### src/rtl/dma_put_data_to_net_seg.sv
// One-sided put engine: pops put commands, emits a one-beat TCP header, then streams the
// local buffer via DMA in segments of at most MAX_SEG_BYTES, rate-limited by a token bucket.
module dma_put_data_to_net_seg #(
   parameter int DATA_W         = 512,
   parameter int CMD_DEPTH_BITS = 4,
   parameter int MAX_SEG_BYTES  = 4096
) (
   input  logic                clk,
   input  logic                rst,
   input  logic [63:0]         dma_base_addr,
   input  logic [15:0]         token_period,
   input  logic [15:0]         token_max,
   input  logic                s_cmd_valid,
   output logic                s_cmd_ready,
   input  logic [111:0]        s_cmd_data,
   output logic                m_dma_cmd_valid,
   input  logic                m_dma_cmd_ready,
   output logic [63:0]         m_dma_cmd_addr,
   output logic [31:0]         m_dma_cmd_len,
   input  logic                s_dma_data_valid,
   output logic                s_dma_data_ready,
   input  logic [DATA_W-1:0]   s_dma_data,
   output logic                m_tx_meta_valid,
   input  logic                m_tx_meta_ready,
   output logic [47:0]         m_tx_meta_data,
   output logic                m_tx_valid,
   input  logic                m_tx_ready,
   output logic                m_tx_last,
   output logic [DATA_W-1:0]   m_tx_data,
   output logic [DATA_W/8-1:0] m_tx_keep,
   output logic                cmd_done,
   output logic [63:0]         bytes_sent,
   output logic [31:0]         seg_cnt
);
   localparam int BEAT_BYTES = DATA_W / 8;
   localparam int BB_BITS    = $clog2(BEAT_BYTES);
   localparam int DEPTH      = 1 << CMD_DEPTH_BITS;
   localparam logic [CMD_DEPTH_BITS:0] FULL_CNT = (CMD_DEPTH_BITS + 1)'(DEPTH);
   localparam logic [31:0] MAX_SEG = 32'(MAX_SEG_BYTES);

   typedef enum logic [2:0] {IDLE, POP, HDR_META, HDR_DATA, SEG_CMD, SEG_META, SEG_DATA, DONE} state_t;

   state_t                    state_q, state_d;
   logic [CMD_DEPTH_BITS-1:0] wr_ptr_q, wr_ptr_d, rd_ptr_q, rd_ptr_d;
   logic [CMD_DEPTH_BITS:0]   count_q, count_d;
   logic [15:0]               session_q, session_d;
   logic [31:0]               local_q, local_d, remote_q, remote_d, length_q, length_d;
   logic [31:0]               offset_q, offset_d, remain_q, remain_d;
   logic [31:0]               seg_len_q, seg_len_d, beat_left_q, beat_left_d;
   logic [63:0]               dma_addr_q, dma_addr_d, bytes_sent_q, bytes_sent_d;
   logic [31:0]               seg_cnt_q, seg_cnt_d;
   logic [15:0]               tokens_q, tokens_d, tok_cyc_q, tok_cyc_d;

   logic [111:0]        fifo_mem [DEPTH];
   logic [111:0]        head;
   logic                push, pop, tok_ok, beat_hs, last_beat, refill;
   logic [BB_BITS-1:0]  seg_rem;
   logic [BEAT_BYTES-1:0] keep_mask;
   logic [DATA_W-1:0]   hdr_data;

   assign s_cmd_ready = ~rst & (count_q != FULL_CNT);
   assign push        = s_cmd_valid & s_cmd_ready;
   assign pop         = (state_q == POP);
   assign head        = fifo_mem[rd_ptr_q];
   assign tok_ok      = (tokens_q != 16'd0) || (token_period == 16'd0);
   assign beat_hs     = (state_q == SEG_DATA) & s_dma_data_valid & m_tx_ready & tok_ok;
   assign last_beat   = (beat_left_q == 32'd1);
   assign refill      = (token_period != 16'd0) && (tok_cyc_q >= token_period - 16'd1);
   assign seg_rem     = seg_len_q[BB_BITS-1:0];

   // NOTE: the command store has no reset; only pointers and count define its contents.
   always_ff @(posedge clk) begin
      if (push) fifo_mem[wr_ptr_q] <= s_cmd_data;
   end

   always_comb begin
      keep_mask = '0;
      for (int i = 0; i < BEAT_BYTES; i++) keep_mask[i] = (BB_BITS'(i) < seg_rem);
      hdr_data        = '0;
      hdr_data[15:0]  = 16'h5;
      hdr_data[47:16] = length_q;
      hdr_data[79:48] = remote_q;
   end

   always_comb begin
      // NOTE: every _d starts from its _q so no path through this block infers a latch.
      state_d      = state_q;
      wr_ptr_d     = wr_ptr_q + CMD_DEPTH_BITS'(push);
      rd_ptr_d     = rd_ptr_q + CMD_DEPTH_BITS'(pop);
      count_d      = count_q;
      session_d    = session_q;
      local_d      = local_q;
      remote_d     = remote_q;
      length_d     = length_q;
      offset_d     = offset_q;
      remain_d     = remain_q;
      seg_len_d    = seg_len_q;
      beat_left_d  = beat_left_q;
      dma_addr_d   = dma_addr_q;
      bytes_sent_d = bytes_sent_q;
      seg_cnt_d    = seg_cnt_q;
      if (push && !pop) count_d = count_q + 1'b1;
      else if (!push && pop) count_d = count_q - 1'b1;

      case (state_q)
         IDLE:     if (count_q != '0) state_d = POP;
         POP: begin
            session_d = head[111:96];
            local_d   = head[95:64];
            remote_d  = head[63:32];
            length_d  = head[31:0];
            offset_d  = 32'd0;
            remain_d  = head[31:0];
            state_d   = HDR_META;
         end
         HDR_META: if (m_tx_meta_ready) state_d = HDR_DATA;
         HDR_DATA: if (m_tx_ready) state_d = (remain_q != 32'd0) ? SEG_CMD : DONE;
         SEG_CMD:  if (m_dma_cmd_ready) state_d = SEG_META;
         SEG_META: if (m_tx_meta_ready) begin
            beat_left_d = (seg_len_q + 32'(BEAT_BYTES - 1)) >> BB_BITS;
            state_d     = SEG_DATA;
         end
         SEG_DATA: if (beat_hs) begin
            beat_left_d = beat_left_q - 32'd1;
            if (last_beat) begin
               offset_d     = offset_q + seg_len_q;
               remain_d     = remain_q - seg_len_q;
               seg_cnt_d    = seg_cnt_q + 32'd1;
               bytes_sent_d = bytes_sent_q + {32'd0, seg_len_q};
               state_d      = (remain_d != 32'd0) ? SEG_CMD : DONE;
            end
         end
         default:  state_d = IDLE;
      endcase

      // Segment length and DMA address are fixed on entry so the request stays stable.
      if (state_d == SEG_CMD && state_q != SEG_CMD) begin
         seg_len_d  = (remain_d > MAX_SEG) ? MAX_SEG : remain_d;
         dma_addr_d = dma_base_addr + {32'd0, local_q} + {32'd0, offset_d};
      end

      tok_cyc_d = (token_period == 16'd0 || refill) ? 16'd0 : tok_cyc_q + 16'd1;
      tokens_d  = tokens_q;
      if (refill && !beat_hs && tokens_q < token_max) tokens_d = tokens_q + 16'd1;
      else if (!refill && beat_hs && tokens_q != 16'd0) tokens_d = tokens_q - 16'd1;
   end

   always_ff @(posedge clk or posedge rst) begin
      if (rst) begin
         state_q <= IDLE;      wr_ptr_q <= '0;      rd_ptr_q <= '0;       count_q <= '0;
         session_q <= '0;      local_q <= '0;       remote_q <= '0;       length_q <= '0;
         offset_q <= '0;       remain_q <= '0;      seg_len_q <= '0;      beat_left_q <= '0;
         dma_addr_q <= '0;     bytes_sent_q <= '0;  seg_cnt_q <= '0;
         tokens_q <= '0;       tok_cyc_q <= '0;
      end else begin
         state_q <= state_d;   wr_ptr_q <= wr_ptr_d; rd_ptr_q <= rd_ptr_d; count_q <= count_d;
         session_q <= session_d; local_q <= local_d; remote_q <= remote_d; length_q <= length_d;
         offset_q <= offset_d; remain_q <= remain_d; seg_len_q <= seg_len_d; beat_left_q <= beat_left_d;
         dma_addr_q <= dma_addr_d; bytes_sent_q <= bytes_sent_d; seg_cnt_q <= seg_cnt_d;
         tokens_q <= tokens_d; tok_cyc_q <= tok_cyc_d;
      end
   end

   assign m_dma_cmd_valid  = (state_q == SEG_CMD);
   assign m_dma_cmd_addr   = dma_addr_q;
   assign m_dma_cmd_len    = seg_len_q;
   assign m_tx_meta_valid  = (state_q == HDR_META) || (state_q == SEG_META);
   assign m_tx_meta_data   = (state_q == HDR_META) ? {32'(BEAT_BYTES), session_q} :
                             (state_q == SEG_META) ? {seg_len_q, session_q} : 48'd0;
   assign s_dma_data_ready = (state_q == SEG_DATA) & m_tx_ready & tok_ok;
   assign m_tx_valid       = (state_q == HDR_DATA) | ((state_q == SEG_DATA) & s_dma_data_valid & tok_ok);
   assign m_tx_last        = (state_q == HDR_DATA) | ((state_q == SEG_DATA) & last_beat);
   assign m_tx_data        = (state_q == HDR_DATA) ? hdr_data :
                             (state_q == SEG_DATA) ? s_dma_data : '0;
   assign m_tx_keep        = (state_q == HDR_DATA) ? '1 :
                             (state_q != SEG_DATA) ? '0 :
                             (last_beat && seg_rem != '0) ? keep_mask : '1;
   assign cmd_done         = (state_q == DONE);
   assign bytes_sent       = bytes_sent_q;
   assign seg_cnt          = seg_cnt_q;
endmodule

### config.mk
export PLATFORM = asap7
export DESIGN_NAME = dma_put_data_to_net_seg
export DESIGN_NICKNAME = d
export VERILOG_FILES = /design/src/rtl/dma_put_data_to_net_seg.sv
export SDC_FILE = /design/constraint.sdc
export NUM_CORES = 2
export LEC_CHECK = 0
export ABC_AREA = 1
export BUFFER_PORTS_ARGS = -buffer_cell BUFx2_ASAP7_75t_R
export CORE_MARGIN = 3
export CORE_UTILIZATION = 54
export CORNER = BC
export DETAILED_ROUTE_END_ITERATION = 8
export PLACE_DENSITY_LB_ADDON = 0.05
export REMOVE_ABC_BUFFERS = 1
export SLEW_MARGIN = 20
export SYNTH_ARGS = -nofsm -noshare
export SYNTH_HDL_FRONTEND = slang
export SYNTH_SLANG_ARGS = --single-unit
### constraint.sdc
# times in ps, capacitances in fF
create_clock -name clk -period 1580 [get_ports clk]
set_input_delay 316 -clock clk [delete_from_list [all_inputs] [get_ports clk]]
set_output_delay 316 -clock clk [all_outputs]
set_load 2 [all_outputs]
* Yosys cells after proc, flatten, opt, wreduce, memory -nomap -nowiden *
Memories as Yosys holds them, arrays and structs flattened.
Cells that the tools add are included.

storage, ports and cells
  logic and storage cells = 189
  bits of input ports = 727
  memories kept = 1
  RAM bits = 1792
  bits in registers = 448
  output and inout bits = 823

operators by class
  reduce and logical (&&, ||, !) cells = 29
  eq/ne operators = 14
  add/sub/neg operators = 16
  bitwise gates (word level) = 12
  magnitude comparators = 66
  mux-type cells = 34

memory list
  name      depth  bits a word  read ports  clocked after memory_dff  wr ports  RTL line  text
  fifo_mem  16     112          1           0                         1         54        logic [111:0] fifo_mem [DEPTH];

operator list
  kind                   number
  $mux 512               2
  $mux 32                7
  $add 64x32->64         3
  $mux 64                3
  $pmux 32 s2            3
  $lt 6x6->1 const A     31
  $lt 5x6->1 const A     16
  $mux 48                2
  $reduce_bool 32->1     2
  $lt 4x6->1 const A     8
  $mux 16                3
  $add 16x1->16 const B  2
  $add 32x1->32 const B  1
  $add 32x32->32         1
  $add 32x6->32 const B  1
  $eq 32x1->1 const B    1
  $gt 32x13->1 const B   1
  $reduce_bool 16->1     2
  $sub 16x1->16 const B  2
  $sub 32x1->32 const B  1
  $sub 32x32->32         1
  $lt 3x6->1 const A     4
  $mux 3                 7
  $pmux 3 s7             1
  28 further kinds       66

* Logic depth before layout (Yosys ltp) *
  depth after elaboration = 8
  gate-level depth with buffers = 32
  gate-level depth less buffers = 31

* Worst setup path after synthesis *
OpenSTA, ideal clock, no wires.

  path type = input port to output port
  start = input port rst
  end = output port s_cmd_ready
  buffers on the path = 1
  data required time = 1264.0 ps
  arrival = 1346.8 ps
  stages = 3
  setup slack = -82.8 ps
  path through = INVx1 -> OA21x2 -> BUFx2

on the way
  word-level cells in the longest chain between the ends = 2

RTL lines
  what                RTL line  text
  start: declaration  9         input logic rst,
  $not 1->1           61        assign s_cmd_ready = ~rst & (count_q != FULL_CNT);
  $and 1x1->1         61
  end: declaration    14        output logic s_cmd_ready,

Every way passes these cells.

* Final worst setup path *
  start = input port token_period[0]
  end = register dma_addr_q[55] (netlist: m_dma_cmd_addr[55])

on the way
  elaborated cells on any way between the ends = 10
  those cells by class = add/sub (1); eq/ne (1); mux (4); bitwise (1); reduce/logical (3)

RTL lines
  what                    RTL line  text
  start: declaration      11        input logic [15:0] token_period,
  $logic_not 16->1        65        assign tok_ok = (tokens_q != 16'd0) || (token_period == 16'd0);
  $logic_or 1x1->1        65
  $and 1x1->1             66        assign beat_hs = (state_q == SEG_DATA) & s_dma_data_valid & m_tx_ready & tok_ok;
  $mux 32                 123       SEG_DATA: if (beat_hs) begin
  $pmux 32 s2             105       case (state_q)
  named net offset_d[11]  48        logic [31:0] offset_q, offset_d, remain_q, remain_d;
  $add 64x32->64          139       dma_addr_d = dma_base_addr + {32'd0, local_q} + {32'd0, offset_d};
  end signal: assignment  159       dma_addr_q <= dma_addr_d; bytes_sent_q <= bytes_sent_d; seg_cnt_q <= seg_cnt_d;
  end: declaration        50        logic [63:0] dma_addr_q, dma_addr_d, bytes_sent_q, bytes_sent_d;

The timed path passes the listed nets, and every way through them passes these cells.
A chain may end at the register's enable or synchronous reset.

==> impl_metrics.ini <==
[placed_design]
port_buffers = 1511
gp_congestion = 1.03
detailed_place_hpwl_microns = 52400
place_area_sq_um = 1730

[final_layout]
fin_nets = 14800
nFillCells = 13600
final_cell_area_sq_um = 1800
areaGrowthSynthToFinish_pct = 9.41
drive_above_1_share = 0.261
n_antenna_cell = 0

[sta]
final_hold_viol_count = 0
fin_crit_ps = 1043
slew_headroom = -0.194
fmax_ghz = 0.959
worst_pin_slew_ps = 382
fin_tns_setup_ps = 0
finalClockSkew_ps = 22.9
hold_slack_ps = 38.6
setup_viol = 0
slew_violations = 96
fin_crit_sh = 0.660
rsz0062_at_grt = no

[setup_path]
cp-end-kind = flop
path_max_fanout = 21
path_class = in2reg
critical-path-max-stage-delay_ps = 96
critPathMostFrequentCell = AO21x1
crit_arrival_ps = 1106
required_ps = 1644
critPathSlowestCell = INVx1
cp_cell_sequence = BUFx2 > NOR2x2 > NAND2x2 > NOR2x2 > NAND3x2 > NAND2x1 > NAND2x1 > NOR2x2 > OAI21x1 > INVx1 > OAI22x1 > FAx1 > XOR2x2 > AND2x2 > AND2x2 > AO21x1 > AO21x1 > AO21x1 > AO21x1 > AO21x1 > AND3x1 > NAND2x1 > XOR2x2 > OAI21x1
critPathLaunchType = primary input

[synth]
syn_avg_cell_area_sq_um = 0.128
syn_inst = 12900
synth.distinct_cells = 47
synthFlopType = DFFHQNx1
async_flop_share = 0.193
ys_warn_count = 1
syn_area_sq_um = 1650
ys_seq_area_frac = 0.415
synth.ff_latch_count = 2221

[clock_tree]
ctsRootBufferMaster = BUFx16f
clkLatencyLatePin_ps = 104
cts_setup_buffers = 0
cts_tree = done
cts_sinks = 2221
clk_pin_slew_ps = 14
cts.path.max_buffers = 3
cts_buffers = 107
htreeDepth = 3
cts_hold_buf = 0
cts_resized = 0

[power]
irDropWorstVdd_mv = 3.01
power.leakage_nw = 1070
power_density_nw_per_um2 = 7060

[die]
die_y_microns = 61.3
start_util = 0.545
die_x_microns = 61.3
rows = 203
core-area_sq_um = 3030
die-area_sq_um = 3750
io_pins = 1550

[global_routing]
track_usage = 0.207
grt_max_degree = 159
grt_pass1_vias = 113000
grt_pass1_wl_microns = 89900
grt.overflow.total = 0

[drt]
firstDrtPassIters = 7
drc = 0
vias_per_cell = 8.94
wl_m4_microns = 11900
ant_nets = 0
routed_wl_microns = 68400
wl_m3_microns = 30800
drt-initial-drc-count = 3539
vias = 132000
avgRoutedWirePerCell_microns = 4.65
wl_m2_microns = 18800

[hold_path]
hp-class = reg2reg

[run_status]
violations = slew limit
status = complete, but fails checks

[flow_run]
maxCapViolations = 0
worst paths after layout:
path	start	end	slack [ps]	depth (start not counted)
worst max register to register	state_q[2]$_DFF_PP0_	m_dma_cmd_addr[55]$_DFFE_PP0P_	713	21
min in group asynchronous	rst	local_q[16]$_DFFE_PP0P_	227	2
worst min register to register	length_q[25]$_DFFE_PP0P_	length_q[25]$_DFFE_PP0P_	39	1
worst min-delay path	length_q[25]$_DFFE_PP0P_	length_q[25]$_DFFE_PP0P_	39	1
worst max-delay path	token_period[0]	m_dma_cmd_addr[55]$_DFFE_PP0P_	537	24
max in group asynchronous	rst	beat_left_q[30]$_DFFE_PP0P_	1122	5
flip-flops by register name (all words and copies together), names as in the netlist, 16 cells and up:
signal and count:
length_q 32, remote_q 32, tokens_q 16, offset_q 32, bytes_sent 64, seg_cnt 32
local_q 32, session_q 16, remain_q 32, fifo_mem 1792, tok_cyc_q 16, m_dma_cmd_addr 64
beat_left_q 32
cells by family after synthesis:
group,after synthesis,share of synthesized area
buf+inv,1746,0.0671
flops,2221,0.415
fa+ha+maj,55,0.00623
other cells,2,0.0000530
simple gates,3424,0.186
xor+xnor,259,0.0252
compound gates,5205,0.301
Yosys cell counts (9+ instances only):
| library cell | number | area (sq um) |
|---|---|---|
| AO21x1 | 3272 | 286 |
| DFFHQNx1 | 1792 | 523 |
| OA21x2 | 1231 | 126 |
| NOR2x1 | 1204 | 105 |
| NAND2x1 | 1188 | 104 |
| BUFx2 | 1131 | 82.4 |
| AND3x1 | 640 | 56.0 |
| INVx1 | 590 | 25.8 |
| DFFASRHQNx1 | 429 | 163 |
| OAI21x1 | 342 | 39.9 |
| AND2x2 | 212 | 18.5 |
| XOR2x2 | 197 | 31.6 |
| AOI21x1 | 172 | 20.1 |
| AO32x1 | 83 | 9.68 |
| XNOR2x2 | 60 | 9.62 |
| AND4x1 | 53 | 5.41 |
| OA211x2 | 45 | 5.25 |
| FAx1 | 42 | 8.57 |
| NAND3x1 | 31 | 4.97 |
| AND5x1 | 26 | 3.03 |
| NOR3x1 | 22 | 3.53 |
| OR4x1 | 20 | 2.04 |
| AOI22x1 | 16 | 2.33 |
| MAJx2 | 13 | 1.71 |
| OR2x2 | 13 | 1.14 |
| OAI22x1 | 12 | 1.75 |
| AO221x1 | 10 | 1.46 |
| AO22x1 | 10 | 1.31 |
| BUFx3 | 9 | 0.787 |
layout make-up:
class / instances / area (sq um) / area share
inverter: 597 / 26.4 / 0.0146
clock inverter: 32 / 6.66 / 0.00369
timing repair buffer: 1665 / 134 / 0.0743
multi-input combinational: 8943 / 855 / 0.474
tie: 467 / 20.4 / 0.0113
tap: 611 / 17.8 / 0.00987
sequential: 2221 / 685 / 0.380
clock buffer: 172 / 59.3 / 0.0329
report_power, final:
group	internal [mW]	switching (mW)	total [mW]
clock network	1.15	0.792	1.94
logic	3.20	3.11	6.31
registers	3.78	0.716	4.49
total	8.12	4.62	12.7
metal layers:
layer | vias up | track usage | part of all wire
M7 | - | 0 | 0.000015
M5 | 26 | 0.119 | 0.10
M2 | 71300 | 0.391 | 0.27
M1 | 45100 | - | -
M3 | 13300 | 0.400 | 0.45
M4 | 1758 | 0.111 | 0.17
M6 | 2 | 0.00120 | 0.00086
through the flow:
stage	setup slack, ps	power (mW)	utilization	std cells
after floorplan	-9746	11.7	-	12200
after global placement	507	10.6	0.571	14500
after detailed placement	484	10.7	0.571	14500
after CTS	577	12.6	0.593	14700
after global routing	529	13.0	0.596	14700
final	537	12.7	0.596	14700
worst max-delay path: cells and delay by family:
| family | cells | cell delay [ps] |
|---|---|---|
| buffers and inverters | 2 | 111 |
| adder cells (fa/ha/maj) | 1 | 69 |
| XOR/XNOR | 2 | 60 |
| AO/OA/AOI/OAI | 8 | 231 |
| AND/OR/NAND/NOR | 11 | 286 |
placed cells by master (no fill, tap or decap), drive strengths merged, types with 38 or more instances in the layout:
| cell | n |
|---|---|
| TIELO | 38 |
| XOR2 | 199 |
| OAI21 | 342 |
| BUF | 1837 |
| FA | 42 |
| XNOR2 | 60 |
| INV | 618 |
| DFFHQN | 1792 |
| TIEHI | 429 |
| NAND2 | 1192 |
| AO32 | 83 |
| AO21 | 3272 |
| AND3 | 640 |
| OA21 | 1231 |
| DFFASRHQN | 429 |
| AND2 | 213 |
| OA211 | 45 |
| NOR2 | 1207 |
| AND4 | 53 |
| AOI21 | 172 |
Power figures use the tool's default switching activity.
